--- config.mk ---
export PLATFORM = ihp-sg13g2
export DESIGN_NAME = task_enqueue
export DESIGN_NICKNAME = d
export VERILOG_FILES = /design/src/rtl/task_enqueue.sv
export SDC_FILE = /design/constraint.sdc
export NUM_CORES = 1
export LEC_CHECK = 0
export ABC_AREA = 1
export BUFFER_PORTS_ARGS = -buffer_cell sg13g2_buf_2
export CAP_MARGIN = 15
export CORE_ASPECT_RATIO = 2
export CORE_MARGIN = 18
export CORE_UTILIZATION = 35
export DETAILED_ROUTE_END_ITERATION = 16
export MAX_ROUTING_LAYER = Metal4
export PLACE_DENSITY = 0.58
export SLEW_MARGIN = 25
export SYNTH_ARGS = -nofsm -noshare
export SYNTH_HDL_FRONTEND = slang
export SYNTH_SLANG_ARGS = --single-unit
--- constraint.sdc ---
create_clock -name i_clk -period 2 [get_ports i_clk]
set_input_delay 0.4 -clock i_clk [delete_from_list [all_inputs] [get_ports i_clk]]
set_output_delay 0.4 -clock i_clk [all_outputs]
set_load 0.005 [all_outputs]
--- src/rtl/task_enqueue.sv ---
// rtl/task_enqueue.sv - host push/pop request admission into per-level task FIFOs
//
// Host side: one request per cycle (i_push or i_pop) tagged with i_treeId.
// The request goes to FIFO (i_treeId mod LEVEL). o_ready reflects that FIFO's
// full flag. The request is admitted when it is valid, ready and legal against
// the per-tree element count. o_err pulses for one cycle after a rejected request.
//
// Ports:
//   i_clk, i_arst_n        clock, asynchronous active-low reset
//   i_push, i_pop          host request strobes (exactly one = valid)
//   i_treeId               target tree
//   i_push_data            payload for pushes
//   o_ready                target FIFO not full
//   o_err                  registered reject pulse
//   i_pop_TaskFIFO         per-FIFO pop from the distributor
//   o_TaskFIFO_data        per-FIFO registered popped task word {type, treeId, data}
//   o_TaskFIFO_empty       per-FIFO empty
//   o_tree_empty           per-tree count == 0
module task_enqueue #(
    parameter int PTW        = 16,
    parameter int MTW        = 16,
    parameter int LEVEL      = 4,
    parameter int TREE_NUM   = 4,
    parameter int FIFO_DEPTH = 8,
    parameter int TREE_CAP   = 15,
    localparam int LEVEL_BITS    = $clog2(LEVEL),
    localparam int TREE_NUM_BITS = $clog2(TREE_NUM),
    localparam int TDB           = PTW + MTW + TREE_NUM_BITS,
    localparam int CNT_BITS      = $clog2(TREE_CAP + 1)
) (
    input  logic                           i_clk,
    input  logic                           i_arst_n,
    input  logic                           i_push,
    input  logic                           i_pop,
    input  logic [TREE_NUM_BITS-1:0]       i_treeId,
    input  logic [PTW+MTW-1:0]             i_push_data,
    output logic                           o_ready,
    output logic                           o_err,
    input  logic [LEVEL-1:0]               i_pop_TaskFIFO,
    output logic [LEVEL-1:0][TDB:0]        o_TaskFIFO_data,
    output logic [LEVEL-1:0]               o_TaskFIFO_empty,
    output logic [TREE_NUM-1:0]            o_tree_empty
);

    localparam int AB = $clog2(FIFO_DEPTH);
    localparam int PB = AB + 1;
    localparam logic [CNT_BITS-1:0] CAP = CNT_BITS'(TREE_CAP);

    logic [LEVEL-1:0]          w_full;
    logic [LEVEL-1:0]          w_empty;
    logic [LEVEL_BITS-1:0]     w_f;
    logic                      w_valid;
    logic                      w_legal;
    logic                      w_accept;
    logic                      w_reject;
    logic [TDB:0]              w_word;
    logic [CNT_BITS-1:0]       w_cnt_sel;

    logic [CNT_BITS-1:0]       r_cnt [TREE_NUM];
    logic                      r_err;

    assign w_f       = i_treeId[LEVEL_BITS-1:0];
    assign w_cnt_sel = r_cnt[i_treeId];
    assign o_ready   = ~w_full[w_f];
    assign w_valid   = i_push ^ i_pop;
    assign w_legal   = i_push ? (w_cnt_sel < CAP) : (w_cnt_sel != '0);
    assign w_accept  = w_valid & o_ready & w_legal;
    // A valid request blocked only by a full FIFO is a stall, not an error.
    assign w_reject  = (i_push & i_pop) | (w_valid & o_ready & ~w_legal);
    assign w_word    = {i_push, i_treeId, (i_push ? i_push_data : {(PTW+MTW){1'b0}})};
    assign o_err     = r_err;
    assign o_TaskFIFO_empty = w_empty;

    always_ff @(posedge i_clk or negedge i_arst_n) begin
        if (!i_arst_n) begin
            r_err <= 1'b0;
            for (int t = 0; t < TREE_NUM; t++) begin
                r_cnt[t] <= '0;
            end
        end else begin
            r_err <= w_reject;
            if (w_accept) begin
                r_cnt[i_treeId] <= i_push ? (w_cnt_sel + CNT_BITS'(1))
                                          : (w_cnt_sel - CNT_BITS'(1));
            end
        end
    end

    genvar g;
    generate
        for (g = 0; g < TREE_NUM; g++) begin : gen_tree
            assign o_tree_empty[g] = (r_cnt[g] == '0);
        end

        for (g = 0; g < LEVEL; g++) begin : gen_fifo
            localparam logic [LEVEL_BITS-1:0] IDX = LEVEL_BITS'(g);

            logic [TDB:0]  r_mem [FIFO_DEPTH];
            logic [PB-1:0] r_wptr;
            logic [PB-1:0] r_rptr;
            logic [TDB:0]  r_data;
            logic          w_wr;
            logic          w_rd;

            assign w_empty[g] = (r_wptr == r_rptr);
            assign w_full[g]  = (r_wptr[PB-1] != r_rptr[PB-1]) &&
                                (r_wptr[AB-1:0] == r_rptr[AB-1:0]);
            assign w_wr = w_accept && (w_f == IDX);
            // Emptiness is judged before this cycle's write, so a pop on an
            // empty FIFO is dropped even when a write lands the same edge.
            assign w_rd = i_pop_TaskFIFO[g] && !w_empty[g];
            assign o_TaskFIFO_data[g] = r_data;

            always_ff @(posedge i_clk) begin
                if (w_wr) begin
                    r_mem[r_wptr[AB-1:0]] <= w_word;
                end
            end

            always_ff @(posedge i_clk or negedge i_arst_n) begin
                if (!i_arst_n) begin
                    r_wptr <= '0;
                    r_rptr <= '0;
                    r_data <= '0;
                end else begin
                    if (w_wr) begin
                        r_wptr <= r_wptr + PB'(1);
                    end
                    if (w_rd) begin
                        r_data <= r_mem[r_rptr[AB-1:0]];
                        r_rptr <= r_rptr + PB'(1);
                    end
                end
            end
        end
    endgenerate

endmodule

==> flow_metrics.py, run 1 <==
metrics = {
    "status": {
        "status": "completed",
    },
    "global_route": {
        "grt_max_degree": 9,
        "first_global_vias": 56600,
        "grt_use_total_pct": 14.6,
        "overflow": 0,
        "grt_antenna_before_repair": 12,
        "grt_first_pass_wirelength_um": 471000,
    },
    "power_and_ir_drop": {
        "leakagePower_uw": 13.0,
        "irDropWorstVdd_uv": 27000,
        "power_uw": 108000,
        "cellPowerDensity_mw_per_mm2": 728,
    },
    "worst_setup_path": {
        "r2r_slack_ps": 120,
        "path_cells": "xnor2_1 -> nand3_1 -> buf_8 -> nor2b_2 -> nor2_2 -> nand3b_1 -> buf_4 -> buf_8 -> nor3_2 -> buf_16 -> buf_16 -> nand3_1 -> buf_2 -> buf_16 -> buf_16 -> nand2_2 -> nand2_2",
        "cpMostUsedCell": "buf_16",
        "cp.buffers_inverters": 8,
        "crit_family": "buffers and inverters",
        "path_max_fanout": 8,
        "worstPathArrival_ps": 2160,
        "r2r_cells": 17,
        "critical_path.startpoint_type": "flip-flop",
        "timing.rr.start": "gen_fifo[3].r_wptr[2]",
        "cp.required_ps": 2280,
        "cpPeakStageDelay_ps": 210,
        "path_class": "flip-flop to flip-flop",
        "cpMaxStageDelayCell": "dfrbpq_2",
        "endpoint_kind": "flip-flop",
        "reg2reg_to": "gen_fifo[0].r_mem[0][3]",
    },
    "timing": {
        "relSlewSlack_pct": 75.3,
        "worst_slack_ps": 116,
        "timing.fmax_mhz": 531,
        "drv_fanout": 0,
        "hold_ws_ps": 239,
        "grt_setup_unrepaired": "yes",
        "fin_tns_setup_ps": 0,
        "skew_ps": 19.7,
        "fin_crit_sh_pct": 94.2,
        "hold_violations": 0,
        "worst_pin_slew_ps": 618,
        "drv_slew": 0,
        "fin_crit_ps": 1880,
        "setup_viol": 0,
    },
    "die": {
        "die_area_mm2": 0.389,
        "num_rows": 218,
        "initial_utilization_pct": 35.2,
        "design.core.area_mm2": 0.341,
        "die_h_um": 864,
        "io_pins": 192,
        "die_w_um": 450,
        "tap_cells": 0,
    },
    "cells_and_area": {
        "final_net_count": 9261,
        "areaGrowthSynthToFinish_pct": 23.4,
        "finalCoreUtilization_pct": 43.4,
        "final-seq-area_mm2": 0.0641,
        "fill_cells": 20500,
        "drive_above_1_share_pct": 17.8,
        "multi_input_area_mm2": 0.0455,
    },
    "drt": {
        "routed_wl_um": 331000,
        "first_pass_iters": 5,
        "via_per_inst": 6.36,
        "wl_per_cell_um": 35.8,
        "metal2Wirelength_um": 179000,
        "wl_metal3_um": 124000,
        "dr_wl_metal4_um": 28400,
        "drc": 0,
        "first_iter_violations": 4898,
        "vias": 58700,
        "ant_nets": 0,
    },
    "worst_hold_path": {
        "whs_path_depth": 3,
        "hold_path_end": "o_err",
        "hold_class": "primary input to flip-flop",
        "worstHoldStart": "i_pop",
    },
    "clocking": {
        "root_buffer": "buf_16",
        "clkTransAtPathRegs_ps": 20,
        "clockBufferDepth": 4,
        "cts_sinks": 1309,
        "numCtsBuffers": 205,
        "cts_tree": "built",
        "clk_latency_ps": 410,
        "htree_num_levels": 5,
        "hold_buffers": 0,
    },
    "yosys": {
        "ys_top_cells_by_count": "nand2_1, dfrbpq_1, nand4_1, buf_1, o21ai_1",
        "yosysMostFrequentCell": "nand2_1",
        "ys_seq_area_share_pct": 53.4,
        "synth_area_mm2": 0.120,
        "synth-seq-cells": 1309,
        "synth_area_leader_cell": "dfrbpq_1",
        "yosys-top-cells-area": "dfrbpq_1, nand2_1, nand4_1",
        "synth_cells": 6954,
        "yosysUniqueCellTypes": 30,
        "ys_warn_count": 1,
        "synth_ff_type": "dfrbpq_1",
        "yosysTopAreaCellShare_pct": 53.4,
        "syn_avg_cell_area_um2": 17.3,
    },
    "place": {
        "hpwlAfterDp_um": 265000,
        "place_ws_ps": -448,
        "gp_congestion": 0.606,
        "io_buffers": 191,
    },
    "flow_run": {
        "cap_violations": 0,
    },
}
per-stage QoR:
step,cells,cell area (um2)
after floorplan,8073,128000
after global placement,8970,136000
after detailed placement,8977,136000
final,9235,148000
after CTS,9210,146000
after global routing,9235,148000
where the power goes:
part,internal (uW),switching [uW]
clock network,15800,8320
logic,12100,18600
registers,49100,3770
total,77000,30700
state kept, by name, indices dropped and copies added, names as in the netlist:
| signal | cells |
|---|---|
| gen_fifo.r_data | 140 |
| gen_fifo.r_mem | 1120 |
| gen_fifo.r_rptr | 16 |
| gen_fifo.r_wptr | 16 |
| o_err | 1 |
| r_cnt | 16 |
worst max-delay path by stage:
stage / slack (ps) / cells past startpoint / end / start
after floorplan: 280 / 18 / gen_fifo[0].r_mem[0][34] / i_treeId[1]
after global placement: -330 / 14 / gen_fifo[1].r_mem[5][0] / i_treeId[1]
after detailed placement: -450 / 18 / gen_fifo[3].r_mem[6][13] / i_treeId[1]
after CTS: -10 / 8 / o_ready / gen_fifo[3].r_wptr[2]
after global routing: -80 / 16 / gen_fifo[0].r_mem[6][28] / gen_fifo[3].r_wptr[2]
final: 120 / 17 / gen_fifo[0].r_mem[0][3] / gen_fifo[3].r_wptr[2]
cell families (layout without fill, tap and decap cells):
| logic type | Yosys count | count (layout) | synth area share (%) |
|---|---|---|---|
| AO/OA/AOI/OAI | 904 | 904 | 8.02 |
| XOR/XNOR | 42 | 42 | 0.508 |
| buffers and inverters | 969 | 2127 | 9.32 |
| flip-flops | 1309 | 1309 | 53.4 |
| multiplexers | 183 | 183 | 2.77 |
| other | 1 | 1124 | 0.00604 |
| AND/OR/NAND/NOR | 3546 | 3546 | 26.0 |
what timing repair did:
item / 4_1_cts / 5_1_grt
setup buffers: 16 / 24
endpoints found under the setup margin: 1011 / 432
gates resized for setup: 14 / 309
pin swaps: 7 / 11
placed cells by master, fill, tap and decap left out:
master | synthesis | layout
nor3_2 | 4 | 4
nand2b_1 | 230 | 230
dfrbpq_2 | 0 | 3
and2_2 | 0 | 1
nor2_2 | 7 | 10
buf_4 | 57 | 144
a21oi_1 | 187 | 187
nor2_1 | 57 | 54
a22oi_1 | 98 | 98
tiehi | 1 | 1120
buf_1 | 429 | 837
nand3_1 | 186 | 186
mux2_1 | 183 | 183
xnor2_1 | 37 | 37
nor2b_2 | 0 | 1
nand4_1 | 825 | 825
nand2_2 | 325 | 518
dfrbpq_1 | 1309 | 1306
buf_2 | 92 | 491
inv_2 | 0 | 5
nor3_1 | 35 | 35
buf_16 | 28 | 264
xor2_1 | 5 | 5
and2_1 | 15 | 14
nor4_1 | 47 | 47
buf_8 | 174 | 200
nand3b_1 | 1 | 1
nor2b_1 | 113 | 112
o21ai_1 | 355 | 355
antennanp | 0 | 4
inv_4 | 2 | 3
nand2_1 | 1701 | 1508
inv_1 | 187 | 183
a221oi_1 | 165 | 165
a21o_1 | 99 | 99
final cells by class:
| type | instances | area share, % |
|---|---|---|
| inverters | 189 | 0.710 |
| flip-flops and latches | 1309 | 43.3 |
| clock buffers | 217 | 6.64 |
| diodes | 4 | 0.0147 |
| multi-input cells | 4675 | 30.7 |
| repair buffers | 1719 | 13.1 |
| tie cells | 1120 | 5.49 |
| clock inverters | 2 | 0.00857 |
tightest hold or removal path: cells and delay by family:
family / cells / cell delay (ps)
AO/OA/AOI/OAI: 1 / 70
buffers and inverters: 1 / 70
AND/OR/NAND/NOR: 1 / 50
layer usage:
layer	vias up	part of all wire [%]	track usage [%]
Metal3	2639	37	14.2
Metal2	27700	54	28.8
Metal5	-	0	-
Metal1	28400	-	-
Metal4	0	8.6	1.09
No activity file was read; power rests on OpenSTA's default activity.
==> run 2: changes to the inputs <==
Clock period 2 ns to 2.29 ns, I/O delays scaled along.
==> flow_metrics.py, run 2 (same netlist as run 1, synthesis figures left out) <==
metrics = {
    "die": {
        "num_rows": 218,
        "design.core.area_mm2": 0.341,
        "die_area_mm2": 0.389,
        "tap_cells": 0,
        "die_h_um": 864,
        "initial_utilization_pct": 35.2,
        "die_w_um": 450,
        "io_pins": 192,
    },
    "timing": {
        "hold_ws_ps": 273,
        "timing.fmax_mhz": 475,
        "drv_fanout": 2,
        "fin_crit_sh_pct": 91.9,
        "fin_crit_ps": 2100,
        "hold_violations": 0,
        "worst_pin_slew_ps": 621,
        "relSlewSlack_pct": 75.3,
        "grt_setup_unrepaired": "no",
        "setup_viol": 0,
        "worst_slack_ps": 185,
        "drv_slew": 0,
        "skew_ps": 18.7,
    },
    "cells_and_area": {
        "finalCoreUtilization_pct": 42.4,
        "final_net_count": 9128,
        "drive_above_1_share_pct": 14.3,
        "areaGrowthSynthToFinish_pct": 20.4,
        "mostFrequentLayoutCell": "nand2_1",
        "largest_register_ffs": 1120,
        "postLayoutCellArea_mm2": 0.145,
        "layout_common_cells": "nand2_1, dfrbpq_1, tiehi, buf_1, nand4_1",
        "fill_cells": 20800,
    },
    "power_and_ir_drop": {
        "p_int_uw": 66400,
        "p_sw_uw": 26600,
        "power_frac_clock_pct": 22.8,
        "p_seq_share_pct": 49.7,
        "swShare_pct": 28.6,
        "irDropWorstVdd_uv": 25600,
        "combPwrFrac_pct": 27.5,
        "leakagePower_uw": 13.1,
        "cellPowerDensity_mw_per_mm2": 643,
    },
    "worst_hold_path": {
        "hold_class": "flip-flop to flip-flop",
    },
    "worst_setup_path": {
        "path_max_fanout": 8,
        "cp.required_ps": 2570,
        "endpoint_kind": "flip-flop",
        "cpMostUsedCell": "buf_4",
        "worstPathArrival_ps": 2380,
        "cpMaxStageDelayCell": "dfrbpq_1",
        "cpPeakStageDelay_ps": 330,
        "path_class": "flip-flop to flip-flop",
        "crit_family": "buffers and inverters",
        "critical_path.startpoint_type": "flip-flop",
        "cp.buffers_inverters": 7,
        "path_cells": "xnor2_1 -> nand3_1 -> buf_4 -> nor2b_1 -> nor2_1 -> nand3b_1 -> buf_8 -> nor3_2 -> buf_8 -> buf_8 -> buf_4 -> nand3_1 -> buf_4 -> buf_4 -> nand2_1 -> nand2_1",
    },
    "status": {
        "failed_checks": "max-fanout violations",
        "status": "finished, violations left",
    },
    "flow_run": {
        "cap_violations": 0,
    },
    "drt": {
        "ant_nets": 0,
        "wl_per_cell_um": 36.2,
        "first_iter_violations": 4801,
        "drc": 0,
        "routed_wl_um": 330000,
        "via_per_inst": 6.38,
        "first_pass_iters": 7,
        "vias": 58200,
    },
    "clocking": {
        "clk_latency_ps": 410,
        "cts_tree": "built",
        "hold_buffers": 0,
        "root_buffer": "buf_16",
        "htree_num_levels": 5,
        "clkTransAtPathRegs_ps": 30,
        "clockBufferDepth": 4,
        "cts_sinks": 1309,
        "numCtsBuffers": 205,
    },
    "global_route": {
        "grt_max_degree": 9,
        "grt_antenna_before_repair": 15,
        "grt_first_pass_wirelength_um": 471000,
        "first_global_vias": 56500,
        "overflow": 0,
        "grt_use_total_pct": 14.6,
    },
    "place": {
        "hpwlAfterDp_um": 263000,
        "place_ws_ps": -290,
        "place_area_mm2": 0.135,
        "io_buffers": 191,
        "gp_congestion": 0.616,
    },
}
==> run 2: path summary, 6_finish.rpt <==
kind                                                from                  endpoint  slack [ps]  depth (start not counted)
worst max-delay path               gen_fifo[0].r_rptr[0]  gen_fifo[2].r_mem[5][34]         190                         16
worst min-delay path            gen_fifo[2].r_mem[5][32]  gen_fifo[2].r_mem[5][32]         270                          1
worst max register to register     gen_fifo[0].r_rptr[0]  gen_fifo[2].r_mem[5][34]         190                         16
worst min register to register  gen_fifo[2].r_mem[5][32]  gen_fifo[2].r_mem[5][32]         270                          1
max in group asynchronous                       i_arst_n                 r_cnt[11]        1250                          4
min in group asynchronous                       i_arst_n     gen_fifo[2].r_data[0]         560                          2
==> run 2: cell type report <==
class / instances / area (um2) / area share (%)
flip-flops and latches: 1309 / 64100 / 44.4
multi-input cells: 4675 / 44800 / 31.0
repair buffers: 1586 / 16600 / 11.5
clock buffers: 218 / 9870 / 6.82
tie cells: 1120 / 8130 / 5.62
inverters: 189 / 1040 / 0.719
diodes: 18 / 98.0 / 0.0678
==> run 2: metal layers <==
layer / track usage, % / wire (um)
Metal4: 1.26 / 28000
Metal5: - / 0
Metal2: 28.4 / 177000
Metal3: 14.3 / 125000
==> run 2: repair_timing <==
item                       in CTS  in global routing
hold endpoints to repair        0                  0
setup buffers                   1                  1
pin swaps                       1                  2
gates resized for setup         3                  6
setup endpoints to repair     132                249
==> run 2: through the flow <==
step	cells	TNS [ps]	total power, uW
after floorplan	8073	0	60600
after global placement	8875	-42690	71500
after detailed placement	8877	-71680	72000
after CTS	9096	0	93200
after global routing	9107	0	97200
final	9115	0	93000
==> run 2: power groups by stage <==
| stage | Combinational (uW) | Sequential, uW | Clock (uW) |
|---|---|---|---|
| 2_1_floorplan | 15500 | 45100 | 0 |
| 5_1_grt | 28300 | 46900 | 22100 |
| 4_1_cts | 25700 | 46300 | 21200 |
| 6_report | 25600 | 46200 | 21200 |
| 3_3_place_gp | 25200 | 46300 | 0 |
| 3_5_place_dp | 25500 | 46500 | 0 |
==> run 3: changes to the inputs <==
==> constraint.sdc (replaced) <==
create_clock -name i_clk -period 2.29 [get_ports i_clk]
set_input_delay 0.3435 -clock i_clk [delete_from_list [all_inputs] [get_ports i_clk]]
set_output_delay 0.3435 -clock i_clk [all_outputs]
set_load 0.005 [all_outputs]
==> flow_metrics.py, run 3 (same netlist as run 1, synthesis figures left out) <==
metrics = {
    "status": {
        "status": "completed",
    },
    "global_route": {
        "overflow": 0,
        "grt_max_degree": 9,
        "first_global_vias": 56200,
        "grt_use_total_pct": 14.7,
        "grt_antenna_before_repair": 15,
        "grt_first_pass_wirelength_um": 470000,
    },
    "worst_setup_path": {
        "endpoint_kind": "flip-flop",
        "worstPathArrival_ps": 2400,
        "r2r_cells": 17,
        "path_class": "flip-flop to flip-flop",
        "critical_path.startpoint_type": "flip-flop",
        "cp.required_ps": 2570,
        "reg2reg_to": "gen_fifo[2].r_mem[0][15]",
        "path_max_fanout": 8,
        "r2r_slack_ps": 170,
        "timing.rr.start": "gen_fifo[3].r_rptr[2]",
    },
    "die": {
        "tap_cells": 0,
        "io_pins": 192,
        "num_rows": 218,
        "die_area_mm2": 0.389,
        "die_h_um": 864,
        "die_w_um": 450,
        "initial_utilization_pct": 35.2,
        "design.core.area_mm2": 0.341,
    },
    "worst_hold_path": {
        "worstHoldStart": "i_push",
        "hold_class": "primary input to flip-flop",
        "whs_path_depth": 3,
        "hold_path_end": "o_err",
    },
    "timing": {
        "relSlewSlack_pct": 73.1,
        "grt_setup_unrepaired": "no",
        "drv_slew": 0,
        "hold_ws_ps": 216,
        "fin_crit_ps": 2120,
        "skew_ps": 16.7,
        "worst_pin_slew_ps": 675,
        "hold_violations": 0,
        "setup_viol": 0,
        "fin_tns_setup_ps": 0,
        "timing.fmax_mhz": 473,
        "fin_crit_sh_pct": 92.4,
        "drv_fanout": 0,
    },
    "clocking": {
        "cts_sinks": 1309,
        "htree_num_levels": 5,
        "root_buffer": "buf_16",
        "clk_latency_ps": 410,
        "cts_tree": "built",
        "clockBufferDepth": 4,
        "numCtsBuffers": 205,
        "clkTransAtPathRegs_ps": 30,
    },
    "cells_and_area": {
        "drive_above_1_share_pct": 14.2,
        "areaGrowthSynthToFinish_pct": 20.1,
        "largest_register_ffs": 1120,
        "postLayoutCellArea_mm2": 0.144,
        "fill_cells": 20800,
        "layout_common_cells": "nand2_1, dfrbpq_1, tiehi, nand4_1, buf_1",
        "mostFrequentLayoutCell": "nand2_1",
        "final_net_count": 9092,
    },
    "power_and_ir_drop": {
        "p_int_uw": 66300,
        "p_seq_share_pct": 49.8,
        "combPwrFrac_pct": 27.4,
        "power_frac_clock_pct": 22.8,
        "p_sw_uw": 26600,
        "irDropWorstVdd_uv": 34500,
        "leakagePower_uw": 13.1,
        "swShare_pct": 28.6,
        "cellPowerDensity_mw_per_mm2": 644,
    },
    "drt": {
        "vias": 58100,
        "first_pass_iters": 6,
        "ant_nets": 0,
        "via_per_inst": 6.41,
        "wl_per_cell_um": 36.5,
        "drc": 0,
        "routed_wl_um": 330000,
        "first_iter_violations": 4958,
    },
    "place": {
        "hpwlAfterDp_um": 264000,
        "io_buffers": 191,
        "place_area_mm2": 0.134,
        "gp_congestion": 0.614,
    },
    "flow_run": {
        "cap_violations": 0,
    },
}
## run 3: how the worst max path moves through the flow
stage / startpoint / endpoint / slack [ps]
after CTS: gen_fifo[3].r_wptr[0] / gen_fifo[2].r_mem[3][3] / 3
after global placement: i_push / gen_fifo[0].r_mem[1][20] / 40
final: gen_fifo[3].r_rptr[2] / gen_fifo[2].r_mem[0][15] / 170
after detailed placement: gen_fifo[3].r_rptr[2] / gen_fifo[3].r_mem[1][7] / -230
after floorplan: i_treeId[1] / gen_fifo[0].r_mem[0][34] / 620
after global routing: gen_fifo[3].r_wptr[0] / gen_fifo[2].r_mem[4][12] / 3
## run 3: worst max-delay path, stage by stage (launching register included)
cell and delay [ps]:
dfrbpq_2 200, xnor2_1 170, nand3_1 80, buf_4 140
nor2b_1 50, buf_1 70, nor2_1 80, nand3b_1 130
buf_8 120, nor3_2 130, buf_8 130, buf_2 120
buf_8 100, buf_8 70, buf_4 110, buf_8 90
nand4_1 110, nand2_1 70
## run 3: area by class of cell
cell class              instances  area (um2)  share of cell area [%]
inverters                     189        1040                   0.721
diodes                          5        27.2                  0.0189
tie cells                    1120        8130                    5.64
repair buffers               1550       16200                    11.3
flip-flops and latches       1309       64100                    44.5
clock buffers                 218        9870                    6.84
multi-input cells            4675       44800                    31.0
## run 3: layer usage
layer   share of wire, %  global-route usage [%]  wire length (um)
Metal5                 0                       -                 0
Metal4               9.2                    1.60             30200
Metal3                37                    14.2            124000
Metal2                53                    28.3            176000
## run 3: power by group through the flow
stage	Sequential (uW)	Combinational (uW)	Clock [uW]
final	46200	25500	21200
after global placement	46300	25100	0
after detailed placement	46500	25400	0
after floorplan	45100	15500	0
after global routing	46900	28200	22100
after CTS	46300	25500	21200
## run 3: stage by stage
stage               total power (uW)  cells  setup slack [ps]  utilization, %
global placement               71400   8833              42.3            39.3
floorplan                      60600   8073               622               -
detailed placement             71900   8842              -226            39.4
finish                         92900   9066               174            42.3
CTS                            93000   9061              2.63            42.3
global route                   97100   9066              3.46            42.3
## run 3: timing repair
action,4_1_cts,5_1_grt
hold buffers,1,0
pin swaps,1,3
setup buffers,0,0
setup endpoints to repair,87,74
hold endpoints to repair,1,0
gates resized for setup,7,10
